## config.mk

```make
export PLATFORM = asap7
export DESIGN_NAME = execute_stage_mc
export DESIGN_NICKNAME = d
export VERILOG_FILES = /design/src/rtl/execute_stage_mc.sv
export SDC_FILE = /design/constraint.sdc
export NUM_CORES = 1
export LEC_CHECK = 0
export ABC_AREA = 1
export BUFFER_PORTS_ARGS = -buffer_cell BUFx2_ASAP7_75t_R
export CAP_MARGIN = 30
export CORE_MARGIN = 1.2
export CORE_UTILIZATION = 45
export CORNER = TC
export CTS_CLUSTER_DIAMETER = 15
export CTS_CLUSTER_SIZE = 14
export DETAILED_ROUTE_END_ITERATION = 10
export PLACE_DENSITY = 0.66
export SYNTH_ARGS = -nofsm -noshare
export SYNTH_HDL_FRONTEND = slang
export SYNTH_SLANG_ARGS = --single-unit
export TNS_END_PERCENT = 5
```

## constraint.sdc

```tcl
# times in ps, capacitances in fF
create_clock -name clk -period 1280 [get_ports clk]
set_input_delay 128 -clock clk [delete_from_list [all_inputs] [get_ports clk]]
set_output_delay 128 -clock clk [all_outputs]
set_load 2 [all_outputs]
```

## src/rtl/execute_stage_mc.sv

```systemverilog
// Execute stage: operand muxes, forwarding, single-cycle ALU, iterative
// MUL/DIVU unit with stall, and {C,N,Z} flags register with restore path.
//
// Ports:
//   clk, rst              clock, async active-high reset
//   valid_in, op          instruction present / operation code
//   a_sel, b_sel          operand source selects
//   fwd_a_sel, fwd_b_sel  forwarding selects (0 = mux, k = fwd slice k-1)
//   rsrc, rdst, imm,
//   sp_low, in_port       operand sources
//   shamt                 shift amount
//   fwd_data              NFWD forwarded values, W bits each
//   flags_we              update flags on completion
//   flags_restore(_val)   RTI flags reload, highest priority
//   flush                 kill in-flight operation
//   stall_out             EX busy with a multi-cycle op
//   valid_out             result/result_hi valid this cycle
//   result, result_hi     registered results
//   flags_out             registered {C,N,Z}
//   operand_a             final A after forwarding (combinational)

module execute_stage_mc #(
  parameter int W    = 16,
  parameter int NFWD = 3,
  parameter int SW   = $clog2(W),
  parameter int FSW  = $clog2(NFWD + 1)
) (
  input  logic            clk,
  input  logic            rst,
  input  logic            valid_in,
  input  logic [3:0]      op,
  input  logic [1:0]      a_sel,
  input  logic            b_sel,
  input  logic [FSW-1:0]  fwd_a_sel,
  input  logic [FSW-1:0]  fwd_b_sel,
  input  logic [W-1:0]    rsrc,
  input  logic [W-1:0]    rdst,
  input  logic [W-1:0]    imm,
  input  logic [W-1:0]    sp_low,
  input  logic [W-1:0]    in_port,
  input  logic [SW-1:0]   shamt,
  input  logic [NFWD*W-1:0] fwd_data,
  input  logic            flags_we,
  input  logic            flags_restore,
  input  logic [2:0]      flags_restore_val,
  input  logic            flush,
  output logic            stall_out,
  output logic            valid_out,
  output logic [W-1:0]    result,
  output logic [W-1:0]    result_hi,
  output logic [2:0]      flags_out,
  output logic [W-1:0]    operand_a
);

  localparam int CW = $clog2(W);

  localparam logic [3:0] OP_MOV  = 4'h0;
  localparam logic [3:0] OP_ADD  = 4'h1;
  localparam logic [3:0] OP_SUB  = 4'h2;
  localparam logic [3:0] OP_AND  = 4'h3;
  localparam logic [3:0] OP_OR   = 4'h4;
  localparam logic [3:0] OP_NOT  = 4'h5;
  localparam logic [3:0] OP_INC  = 4'h6;
  localparam logic [3:0] OP_DEC  = 4'h7;
  localparam logic [3:0] OP_SHL  = 4'h8;
  localparam logic [3:0] OP_SHR  = 4'h9;
  localparam logic [3:0] OP_SETC = 4'hA;
  localparam logic [3:0] OP_CLRC = 4'hB;
  localparam logic [3:0] OP_MUL  = 4'hC;
  localparam logic [3:0] OP_DIVU = 4'hD;

  typedef enum logic {
    IDLE,
    BUSY
  } state_t;

  state_t        state;
  logic [CW-1:0] cnt;

  // multi-cycle datapath: x = multiplicand/divisor,
  // hi = partial product/remainder, lo = multiplier/quotient
  logic [W-1:0]  x_reg;
  logic [W-1:0]  hi_reg;
  logic [W-1:0]  lo_reg;
  logic          is_div;
  logic          mc_fwe;

  logic [W-1:0]  a_mux;
  logic [W-1:0]  b_mux;
  logic [W-1:0]  op_a;
  logic [W-1:0]  op_b;

  // ---------------- operand select ----------------
  always_comb begin
    case (a_sel)
      2'b00:   a_mux = rsrc;
      2'b01:   a_mux = in_port;
      2'b10:   a_mux = imm;
      default: a_mux = sp_low;
    endcase
  end

  assign b_mux = b_sel ? W'(shamt) : rdst;

  // out-of-range selects fall through to the mux output
  always_comb begin
    op_a = a_mux;
    op_b = b_mux;
    for (int k = 1; k <= NFWD; k++) begin
      if (fwd_a_sel == FSW'(k))
        op_a = fwd_data[(k-1)*W +: W];
      if (fwd_b_sel == FSW'(k))
        op_b = fwd_data[(k-1)*W +: W];
    end
  end

  assign operand_a = op_a;
  assign stall_out = (state == BUSY);

  // ---------------- single-cycle ALU ----------------
  logic [W:0]   add_w;
  logic [W:0]   sub_w;
  logic [W:0]   inc_w;
  logic [W:0]   dec_w;
  logic [W:0]   shl_w;
  logic [W:0]   shr_w;
  logic [W-1:0] alu_res;
  logic         alu_c;
  logic         keep_nz;
  logic [2:0]   alu_flags;
  logic         is_mc_op;

  assign add_w = {1'b0, op_b} + {1'b0, op_a};
  assign sub_w = {1'b0, op_b} - {1'b0, op_a};
  assign inc_w = {1'b0, op_b} + (W+1)'(1);
  assign dec_w = {1'b0, op_b} - (W+1)'(1);
  // extra bit catches the last bit shifted out
  assign shl_w = {1'b0, op_b} << shamt;
  assign shr_w = {op_b, 1'b0} >> shamt;

  assign is_mc_op = (op == OP_MUL) || (op == OP_DIVU);

  always_comb begin
    alu_res = op_b;
    alu_c   = flags_out[2];
    keep_nz = 1'b0;
    case (op)
      OP_MOV: alu_res = op_a;
      OP_ADD: {alu_c, alu_res} = add_w;
      OP_SUB: {alu_c, alu_res} = sub_w;
      OP_AND: alu_res = op_a & op_b;
      OP_OR:  alu_res = op_a | op_b;
      OP_NOT: alu_res = ~op_b;
      OP_INC: {alu_c, alu_res} = inc_w;
      OP_DEC: {alu_c, alu_res} = dec_w;
      OP_SHL: begin
        alu_res = shl_w[W-1:0];
        if (shamt != '0)
          alu_c = shl_w[W];
      end
      OP_SHR: begin
        alu_res = shr_w[W:1];
        if (shamt != '0)
          alu_c = shr_w[0];
      end
      OP_SETC: begin
        alu_c   = 1'b1;
        keep_nz = 1'b1;
      end
      OP_CLRC: begin
        alu_c   = 1'b0;
        keep_nz = 1'b1;
      end
      default: alu_res = op_b;
    endcase
    if (keep_nz)
      alu_flags = {alu_c, flags_out[1:0]};
    else
      alu_flags = {alu_c, alu_res[W-1], alu_res == '0};
  end

  // ---------------- iterative MUL / DIVU step ----------------
  logic [W:0]   mul_sum;
  logic [W:0]   div_sh;
  logic [W:0]   div_diff;
  logic         div_ge;
  logic [W-1:0] step_hi;
  logic [W-1:0] step_lo;
  logic [2:0]   mc_flags;

  assign mul_sum  = {1'b0, hi_reg}
                  + (lo_reg[0] ? {1'b0, x_reg} : '0);
  assign div_sh   = {hi_reg, lo_reg[W-1]};
  assign div_ge   = div_sh >= {1'b0, x_reg};
  assign div_diff = div_sh - {1'b0, x_reg};

  // divisor 0 always "fits": quotient all ones,
  // remainder collects the dividend bits
  always_comb begin
    if (is_div) begin
      step_hi = div_ge ? div_diff[W-1:0] : div_sh[W-1:0];
      step_lo = {lo_reg[W-2:0], div_ge};
    end else begin
      step_hi = mul_sum[W:1];
      step_lo = {mul_sum[0], lo_reg[W-1:1]};
    end
  end

  assign mc_flags = {
    is_div ? (x_reg == '0) : (step_hi != '0),
    step_lo[W-1],
    step_lo == '0
  };

  // ---------------- state ----------------
  always_ff @(posedge clk or posedge rst) begin
    if (rst) begin
      state     <= IDLE;
      cnt       <= '0;
      valid_out <= 1'b0;
      result    <= '0;
      result_hi <= '0;
      flags_out <= '0;
      x_reg     <= '0;
      hi_reg    <= '0;
      lo_reg    <= '0;
      is_div    <= 1'b0;
      mc_fwe    <= 1'b0;
    end else begin
      valid_out <= 1'b0;
      if (flush) begin
        state <= IDLE;
        cnt   <= '0;
      end else begin
        case (state)
          IDLE: begin
            if (valid_in) begin
              if (is_mc_op) begin
                state  <= BUSY;
                cnt    <= CW'(W-1);
                x_reg  <= op_a;
                hi_reg <= '0;
                lo_reg <= op_b;
                is_div <= (op == OP_DIVU);
                mc_fwe <= flags_we;
              end else begin
                result    <= alu_res;
                result_hi <= '0;
                valid_out <= 1'b1;
                if (flags_we)
                  flags_out <= alu_flags;
              end
            end
          end
          BUSY: begin
            hi_reg <= step_hi;
            lo_reg <= step_lo;
            if (cnt == '0) begin
              state     <= IDLE;
              result    <= step_lo;
              result_hi <= step_hi;
              valid_out <= 1'b1;
              if (mc_fwe)
                flags_out <= mc_flags;
            end else begin
              cnt <= cnt - CW'(1);
            end
          end
          default: state <= IDLE;
        endcase
      end
      if (flags_restore)
        flags_out <= flags_restore_val;
    end
  end

endmodule

```

## Word-level counts from Yosys, hierarchy flattened

Cells that the tools add are included.

| storage, ports and cells | value |
|---|---|
| bits of input ports | 152 |
| output and inout port bits | 53 |
| logic and storage cells | 134 |
| register bits after elaboration | 91 |

| operators by class | value |
|---|---|
| reductions and logical operators | 16 |
| add/sub/neg operators | 7 |
| eq/ne operators | 35 |
| bitwise operators | 5 |
| multiplexer cells | 56 |
| magnitude comparators | 1 |
| shift-type cells | 2 |

Operators with widths:

| operator | count |
|---|---|
| two-way mux 16 bit | 21 |
| case mux 16 bit (10 select lines) | 1 |
| case mux 16 bit (2 select lines) | 4 |
| zero test 16 bit | 3 |
| case mux 16 bit (3 select lines) | 1 |
| adder 16 x 16 -> 17 bit | 2 |
| equality test 4 bit (second input constant) | 6 |
| two-way mux 3 bit | 7 |
| inequality test 3 bit (second input constant) | 7 |
| adder 16 x 1 -> 17 bit (second input constant) | 1 |
| >= comparator 17 x 16 -> 1 bit | 1 |
| << shifter 16 x 4 -> 17 bit | 1 |
| >> shifter 17 x 4 -> 17 bit | 1 |
| subtractor 16 x 1 -> 17 bit (second input constant) | 1 |
| subtractor 16 x 16 -> 17 bit | 1 |
| bitwise AND 16 bit | 1 |
| equality test 4 x 3 -> 1 bit (second input constant) | 4 |
| two-way mux 4 bit | 4 |
| NOT 16 bit | 1 |
| bitwise OR 16 bit | 1 |
| nonzero test 16 bit | 1 |
| subtractor 16 bit | 1 |
| two-way mux 1 bit | 12 |
| equality test 2 bit (second input constant) | 5 |
| 22 further kinds | 34 |

## Depth between registers and ports, before layout

Gate-level depths: netlist (run 1).

| logic depth | value |
|---|---|
| depth in word-level cells | 15 |
| mapped depth | 25 |
| mapped depth without buffers | 24 |

## Worst setup path before layout (run 1)

No wires, ideal clock.

| path | value |
|---|---|
| path kind | input port to flip-flop |
| start point | input fwd_b_sel[1] |
| end point | register result[13] |
| arrival | 653.7 ps |
| slack | 607.4 ps |
| stages | 22 |
| cell sequence | INVx2 BUFx3 NOR2x2 NAND2x1 NAND2x1 INVx1 NAND2x1 NOR2x1 FAx1 INVx1 FAx1 INVx1 MAJx2 OAI21x1 INVx1 OR4x1 AO21x1 AOI21x1 NOR3x1 AOI21x1 AO21x1 AO21x2 |

| between the ends | value |
|---|---|
| longest elaborated chain between the ends | 9 |

Ends and longest elaborated chain:

| what | RTL line | text |
|---|---|---|
| start: declaration | 35 | `input logic [FSW-1:0] fwd_b_sel,` |
| equality test 2 x 1 -> 1 bit | 112 | `if (fwd_b_sel == FSW'(k))` |
| two-way mux 16 bit (2 in series) | 112 |  |
| two-way mux 16 bit * | 112 |  |
| subtractor 16 x 1 -> 17 bit, or another cell as far along | 136 | `assign dec_w = {1'b0, op_b} - (W+1)'(1);` |
| case mux 16 bit (10 select lines) * | 147 | `case (op)` |
| two-way mux 16 bit * | 238 | `if (is_mc_op) begin` |
| two-way mux 16 bit * | 237 | `if (valid_in) begin` |
| case mux 16 bit (2 select lines) * | 235 | `case (state)` |
| end signal: assignment | 247 | `result <= alu_res;` |
| end signal: assignment | 260 | `result <= step_lo;` |
| end: declaration | 49 | `output logic [W-1:0] result,` |

Every way passes the cells marked *; elsewhere a longest branch is shown, timed or not. The select of a mux whose other input is x is not followed.
A chain may end at the register's enable or synchronous reset.

## Final worst setup path (run 1)

| path | value |
|---|---|
| start point | input fwd_b_sel[0] |
| end point | register result[13] |

The elaborated chain is that of the path after synthesis.

==> impl_metrics.json, run 1 <==
{
  "max-clock-path-buffers": 2,
  "required_ps": 1319,
  "slew_headroom": 0.268,
  "cts_max_level": 3,
  "cpPeakStageDelay_ps": 66,
  "die-width_um": 25.1,
  "async_reset_ff_frac": 1.00,
  "synthCells": 2178,
  "synth_top_area_frac": 0.148,
  "multi_input_area_um2": 175,
  "routedWlPerCell_um": 2.62,
  "slew_viol_final": 0,
  "hold_ws_ps": 56.7,
  "die_h_um": 25.1,
  "cts_sinks": 91,
  "status": "complete, no violations",
  "grt_usage": 0.125,
  "clkLatencyLatePin_ps": 58,
  "power_density_nw_per_um2": 2210,
  "grt_overflow": 0,
  "seq_area_um2": 34.5,
  "drive_gt1_frac": 0.207,
  "fp-row-count": 83,
  "cpMostUsedCell": "INVx1",
  "min-delay-path-class": "reg -> reg",
  "pin_count": 205,
  "power.leakage_nw": 179,
  "gp_congestion": 0.629,
  "synth_seq_cells": 91,
  "synth-main-ff-cell": "DFFASRHQNx1",
  "cp_data_arrival_time_ps": 827,
  "cap_violations": 0,
  "cts-root-buf": "BUFx8",
  "cts-resized-gates": 0,
  "vias": 19800,
  "avgSynthCellArea_um2": 0.107,
  "first_global_vias": 17800,
  "max_freq_ghz": 1.27,
  "stdcell_count": 2557,
  "dpl_cell_area_um2": 248,
  "end_kind": "flop",
  "netlist_area_um2": 232,
  "numCtsBuffers": 9,
  "grt_max_degree": 58,
  "synth_cell_types": 46,
  "synth.yosys.seq_area_share": 0.148,
  "viasPerCell": 7.73,
  "crit_fanout": 20,
  "clk_pin_slew_ps": 19,
  "ant_nets": 0,
  "hold_buffers": 0,
  "critPathTopFamily": "buffers and inverters",
  "synth.area.top_cells": "DFFASRHQNx1 15%, NOR2x1 11%, OAI21x1 11%",
  "routed_wl_mm": 6.69,
  "rsz0062_at_grt": "false",
  "synth_top_cell_by_area": "DFFASRHQNx1",
  "tns_ps": 0,
  "critPathLaunchType": "primary input",
  "design_area_um2": 250,
  "criticalPathCategory": "in -> reg",
  "period_share": 0.616,
  "dieArea_um2": 631,
  "synth_common_cells": "300 x NOR2x1, 290 x INVx1, 273 x NAND2x1",
  "finClkSkew_ps": 3.70,
  "worst_pin_slew_ps": 234,
  "fin_crit_ps": 789,
  "dp_hpwl_mm": 5.56,
  "drt_iter0_drc": 379,
  "synthToLayoutAreaGrowth_pct": 7.77,
  "cts_tree": "built",
  "route.detailed.drc": 0,
  "reg2reg_slack_ps": 542,
  "postCtsSetupBuffers": 0,
  "start_util": 0.457,
  "grt_pass1_wl_mm": 10.0,
  "diodes": 0,
  "placed_cells": 2540,
  "hold_viol_final": 0,
  "crit_buf_inv": 5,
  "setup_violations": 0,
  "core_um2": 508,
  "ir_drop_uv": 871,
  "final_nets": 2548,
  "n_fill_cell": 2840,
  "ys_warn_count": 1,
  "first_pass_iters": 3,
  "path_cells": "BUFx2 > INVx1 > NOR2x1 > OAI21x1 > NAND2x1 > NOR2x1 > FAx1 > INVx1 > FAx1 > INVx1 > MAJx2 > OAI21x1 > INVx1 > OR4x1 > AO21x1 > AOI21x1 > NOR3x1 > AOI21x1 > AO21x1 > AO21x2",
  "io_buffer_count": 204,
  "yosysMostFrequentCell": "NOR2x1",
  "slowest_stage": "INVx1"
}
worst reg2reg max path: stages, from the launching register on:
cell,delay (ps)
DFFASRHQNx1,75
INVx1,32
NOR2x1,21
FAx1,26
INVx1,20
FAx1,23
INVx1,24
AO21x1,29
AOI22x1,20
AOI21x1,18
OAI21x1,23
NAND3x1,22
OAI21x1,87
INVx1,110
NAND2x1,39
AOI21x1,28
OAI21x1,15
NOR2x1,16
NAND3x1,18
NOR3x1,21
OAI21x1,23
AOI21x1,17
OAI21x1,13
where the power goes:
| part | internal, mW | total (mW) | switching [mW] |
|---|---|---|---|
| Clock | 0.0311 | 0.0632 | 0.0321 |
| Sequential | 0.0884 | 0.110 | 0.0220 |
| Combinational | 0.150 | 0.380 | 0.229 |
| Total | 0.270 | 0.553 | 0.283 |
path summary, 6_finish.rpt:
kind,depth (start not counted),start,end
max,20,fwd_b_sel[0],result[13]
min,1,result_hi[1],result_hi[1]
max reg2reg,22,lo_reg[15],flags_out[2]
min reg2reg,1,result_hi[1],result_hi[1]
max in group asynchronous,3,rst,hi_reg[9]
min in group asynchronous,2,rst,valid_out
cell type report:
cell class              count  share of cell area
multi-input cells        1675               0.699
clock inverters             5             0.00175
inverters                 304              0.0547
repair buffers            214              0.0634
tie cells                  91              0.0159
well taps                 166              0.0193
clock buffers              11             0.00769
flip-flops and latches     91               0.138
through the flow:
stage	worst slack, ps	utilization	total power, mW
finish	491	0.493	0.553
global route	471	0.493	0.574
CTS	501	0.492	0.552
detailed placement	438	0.488	0.489
global placement	450	0.488	0.486
floorplan	607	-	0.437
cell families (layout without fill, tap and decap cells):
family / after synthesis / count (layout) / synth area share
AO/OA/AOI/OAI: 730 / 730 / 0.344
adder cells (fa/ha/maj): 16 / 16 / 0.0122
flip-flops: 91 / 91 / 0.148
AND/OR/NAND/NOR: 883 / 883 / 0.366
other: 1 / 91 / 0.000188
XOR/XNOR: 46 / 46 / 0.0319
buffers and inverters: 411 / 534 / 0.0975
placed cells by master (no fill, tap or decap), types with 5 or more instances in the layout:
master	count
TIEHIx1	91
INVx1	288
INVx3	5
INVx4	5
AO221x1	5
OR3x1	25
OA21x2	63
AOI22x1	20
NAND3x1	50
BUFx3	9
AO21x1	206
DFFASRHQNx1	91
XOR2x2	29
XNOR2x2	15
AND3x1	60
BUFx2	204
NOR2x1	300
INVx2	9
AO22x1	8
NOR3x1	28
AOI21x1	175
AND2x2	84
AO32x1	5
OAI22x1	12
NAND2x1	273
OAI21x1	223
MAJx2	6
BUFx8	11
AND5x1	7
AND4x1	7
NOR2x2	12
OR2x2	19
NAND2x2	12
FAx1	10
metal layers:
metal  GRT usage  wire length [um]
M5        0.0298               236
M7             0                 0
M3         0.250              3180
M4        0.0318               825
M2         0.295              2450
M6             0                 0
Power figures use the tool's default switching activity.
==> run 2: changes to the inputs <==
Clock period 1280 ps to 810 ps, I/O delays scaled along.
==> run 2 against run 1 <==
- global-route usage up 0.097 points
- first-iteration DRC count down 23%
- critical endpoint is now flags_out[2]
- setup slack worse by 360 ps
==> impl_metrics.json, run 2 (synthesis results as in run 1) <==
{
  "end_kind": "flop",
  "viasPerCell": 7.81,
  "fp-row-count": 83,
  "rsz0062_at_grt": "false",
  "drt_iter0_drc": 293,
  "dp_slack_ps": 79.7,
  "fin_crit_ps": 680,
  "route.detailed.drc": 0,
  "power.leakage_nw": 182,
  "final_nets": 2571,
  "stdcell_count": 2578,
  "vias": 20100,
  "fin_ws_ps": 130,
  "start_util": 0.457,
  "postCtsSetupBuffers": 0,
  "worstReg2RegEnd": "flags_out[2]",
  "required_ps": 850,
  "hold_ws_ps": 43.7,
  "r2r-start": "lo_reg[0]",
  "hold_buffers": 0,
  "routedWlPerCell_um": 2.62,
  "ir_drop_uv": 1520,
  "slew_viol_final": 0,
  "dieArea_um2": 631,
  "final_cell_mix": "300 x NOR2x1, 288 x INVx1, 273 x NAND2x1",
  "grt_pass1_wl_mm": 10.1,
  "grt_max_degree": 57,
  "pin_count": 205,
  "criticalPathCategory": "reg -> reg",
  "cts-root-buf": "BUFx8",
  "placed_cells": 2564,
  "clkLatencyLatePin_ps": 57,
  "dpl_cell_area_um2": 250,
  "drive_gt1_frac": 0.214,
  "hold_viol_final": 0,
  "ant_nets": 0,
  "cts_tree": "built",
  "p_total_mw": 0.876,
  "grt_overflow": 0,
  "clk_pin_slew_ps": 18,
  "status": "complete, no violations",
  "routed_wl_mm": 6.76,
  "crit_fanout": 16,
  "design_area_um2": 252,
  "tns_ps": 0,
  "first_pass_iters": 4,
  "max_freq_ghz": 1.47,
  "first_global_vias": 17800,
  "max-clock-path-buffers": 2,
  "finClkSkew_ps": 3.78,
  "cts-resized-gates": 0,
  "diodes": 0,
  "grt_usage": 0.126,
  "power_density_nw_per_um2": 3480,
  "critPathLaunchType": "flop",
  "die-width_um": 25.1,
  "dp_hpwl_mm": 5.66,
  "cap_violations": 0,
  "cts_max_level": 3,
  "die_h_um": 25.1,
  "final_core_util": 0.496,
  "cts_sinks": 91,
  "setup_violations": 0,
  "final_common_cell": "NOR2x1",
  "io_buffer_count": 204,
  "synthToLayoutAreaGrowth_pct": 8.53,
  "numCtsBuffers": 9,
  "worst_pin_slew_ps": 226,
  "gp_congestion": 0.605,
  "reg2reg_slack_ps": 130,
  "cp_data_arrival_time_ps": 720,
  "period_share": 0.839,
  "core_um2": 508,
  "slew_headroom": 0.295,
  "reg2reg_depth": 20,
  "min-delay-path-class": "in -> async"
}
run 2: where the power goes:
part	leakage (nW)	internal [mW]	total, mW	switching, mW
clock	3.07	0.0500	0.0975	0.0475
combinational	164	0.241	0.605	0.364
sequential	14.8	0.140	0.174	0.0345
run 2: worst max-delay path by stage:
stage	start	to	slack [ps]	cells after the start
floorplan	fwd_b_sel[1]	result[13]	184	22
global placement	a_sel[0]	result[13]	89	20
detailed placement	a_sel[0]	result[13]	80	20
CTS	lo_reg[0]	flags_out[2]	137	20
global route	lo_reg[0]	flags_out[2]	108	20
finish	lo_reg[0]	flags_out[2]	130	20
run 2: critical path: stages, from the launching register on:
cell         delay (ps)
DFFASRHQNx1          87
INVx1                67
NAND2x1              43
OAI21x1              15
AO21x1               34
FAx1                 36
NOR2x1               27
OA21x2               32
AO21x1               31
AO21x1               34
NAND2x1              16
NAND2x1              17
AOI21x1              24
FAx1                 25
XOR2x2               42
AOI22x1              17
NAND3x1              28
NOR3x1               24
OAI21x1              25
AOI21x1              18
OAI21x1              14
run 2: final cells by class:
cell class | count | area, um^2
tap | 166 | 4.84
inverter | 304 | 13.7
clock buffer | 11 | 1.98
tie | 91 | 3.98
sequential | 91 | 34.5
fill | 2858 | 256
multi-input combinational | 1675 | 175
clock inverter | 3 | 0.262
timing repair buffer | 237 | 17.8
run 2: layer usage:
metal	global-route usage	wire, um
M2	0.297	2420
M3	0.252	3230
M4	0.0345	892
M5	0.0283	210
M6	0	2
M7	0	0
==> run 3: changes to the inputs <==
Clock period 810 ps to 680 ps, I/O delays scaled along.
==> run 3 against run 2 <==
- maximum frequency up 8.3%
- critical path type unchanged
- global-route usage up 0.17 points
- clock power up 19%
- highest routed layer is now M5
- routed wire length up 1.5%
==> impl_metrics.json, run 3 (synthesis results as in run 1) <==
{
  "status": "complete, no violations",
  "viasPerCell": 7.76,
  "cts_max_level": 3,
  "routedWlPerCell_um": 2.62,
  "start_util": 0.457,
  "tns_ps": 0,
  "dp_hpwl_mm": 5.80,
  "critPathLaunchType": "flop",
  "die-width_um": 25.1,
  "reg2reg_slack_ps": 52,
  "die_h_um": 25.1,
  "ir_drop_uv": 1600,
  "worstReg2RegEnd": "flags_out[2]",
  "ant_nets": 0,
  "rsz0062_at_grt": "false",
  "grt_usage": 0.128,
  "reg2reg_depth": 19,
  "stdcell_count": 2614,
  "final_common_cell": "NOR2x1",
  "grt_max_degree": 57,
  "hold_buffers": 0,
  "r2r-start": "lo_reg[0]",
  "vias": 20300,
  "p_total_mw": 1.05,
  "setup_violations": 0,
  "cts_sinks": 91,
  "required_ps": 720,
  "first_pass_iters": 4,
  "final_nets": 2605,
  "drive_gt1_frac": 0.225,
  "n_fill_cell": 2860,
  "setup.worst_path.start": "lo_reg[0]",
  "slew_headroom": 0.166,
  "finClkSkew_ps": 4.25,
  "cts_tree": "built",
  "period_share": 0.923,
  "multi_input_area_um2": 175,
  "fp-row-count": 83,
  "first_global_vias": 18000,
  "postCtsSetupBuffers": 0,
  "synthToLayoutAreaGrowth_pct": 9.88,
  "grt_pass1_wl_mm": 10.2,
  "route.detailed.drc": 0,
  "max-clock-path-buffers": 2,
  "crit_path_end": "flags_out[2]",
  "slew_viol_final": 0,
  "end_kind": "flop",
  "hold_ws_ps": 34.3,
  "cts-resized-gates": 0,
  "fin_ws_ps": 52.1,
  "max_freq_ghz": 1.59,
  "final_cell_mix": "300 x NOR2x1, 288 x INVx1, 273 x NAND2x1",
  "worst_pin_slew_ps": 267,
  "seq_area_um2": 34.5,
  "criticalPathCategory": "reg -> reg",
  "core_um2": 508,
  "cp_data_arrival_time_ps": 667,
  "fin_crit_ps": 628,
  "dp_slack_ps": 34.7,
  "power.leakage_nw": 186,
  "io_buffer_count": 204,
  "clkLatencyLatePin_ps": 58,
  "drt_iter0_drc": 396,
  "routed_wl_mm": 6.86,
  "crit_fanout": 7,
  "hold_viol_final": 0,
  "grt_overflow": 0,
  "clk_pin_slew_ps": 19,
  "cap_violations": 0,
  "placed_cells": 2598,
  "numCtsBuffers": 9,
  "min-delay-path-class": "in -> reg",
  "pin_count": 205,
  "diodes": 0,
  "power_density_nw_per_um2": 4130,
  "dieArea_um2": 631,
  "gp_congestion": 0.622,
  "cts-root-buf": "BUFx8"
}
## run 3: stage by stage
step                      utilization  area, um^2
after floorplan                     -         236
after global placement          0.498         253
after detailed placement        0.498         253
after CTS                       0.502         255
after global routing            0.502         255
final                           0.502         255
## run 3: how the worst min path moves through the flow
stage / start / to / slack (ps) / cells past startpoint
floorplan: flags_out[1] / flags_out[1] / 55 / 1
global placement: result_hi[0] / result_hi[0] / 57 / 1
detailed placement: result_hi[0] / result_hi[0] / 57 / 1
CTS: flags_restore_val[0] / flags_out[0] / 32 / 3
global route: flags_restore_val[0] / flags_out[0] / 32 / 3
finish: flags_restore_val[0] / flags_out[0] / 34 / 3
## run 3: where the power goes
| group | switching, mW | leakage (nW) | internal (mW) |
|---|---|---|---|
| logic | 0.437 | 168 | 0.293 |
| registers | 0.0413 | 14.8 | 0.166 |
| clock network | 0.0604 | 2.99 | 0.0552 |
| total | 0.539 | 186 | 0.514 |
## run 3: layer usage
layer / part of all wire / global-route usage / wire (um)
M2: 0.36 / 0.297 / 2440
M4: 0.13 / 0.0360 / 896
M3: 0.49 / 0.262 / 3350
M7: 0 / 0 / 0
M6: 0 / 0 / 0
M5: 0.025 / 0.0228 / 172
## run 3: worst max-delay path, cell delays in order (launching register included)
cell and delay [ps]:
DFFASRHQNx1 86, INVx1 36, NAND2x1 30, OAI21x1 13, AO21x1 34, FAx1 37, NOR2x1 25, OA21x2 32
AO21x1 31, AO21x1 34, NAND2x1 18, NAND2x1 17, AOI21x1 24, FAx1 55, AOI22x1 26, NAND3x1 30
NOR3x1 22, OAI21x1 25, AOI21x1 17, OAI21x1 13
## run 3: layout make-up
| cell class | instances | share of cell area |
|---|---|---|
| Sequential cell | 91 | 0.135 |
| Clock buffer | 11 | 0.00714 |
| Tie cell | 91 | 0.0156 |
| Tap cell | 166 | 0.0190 |
| Multi-Input combinational cell | 1675 | 0.686 |
| Timing Repair Buffer | 271 | 0.0817 |
| Clock inverter | 5 | 0.00177 |
| Inverter | 304 | 0.0537 |
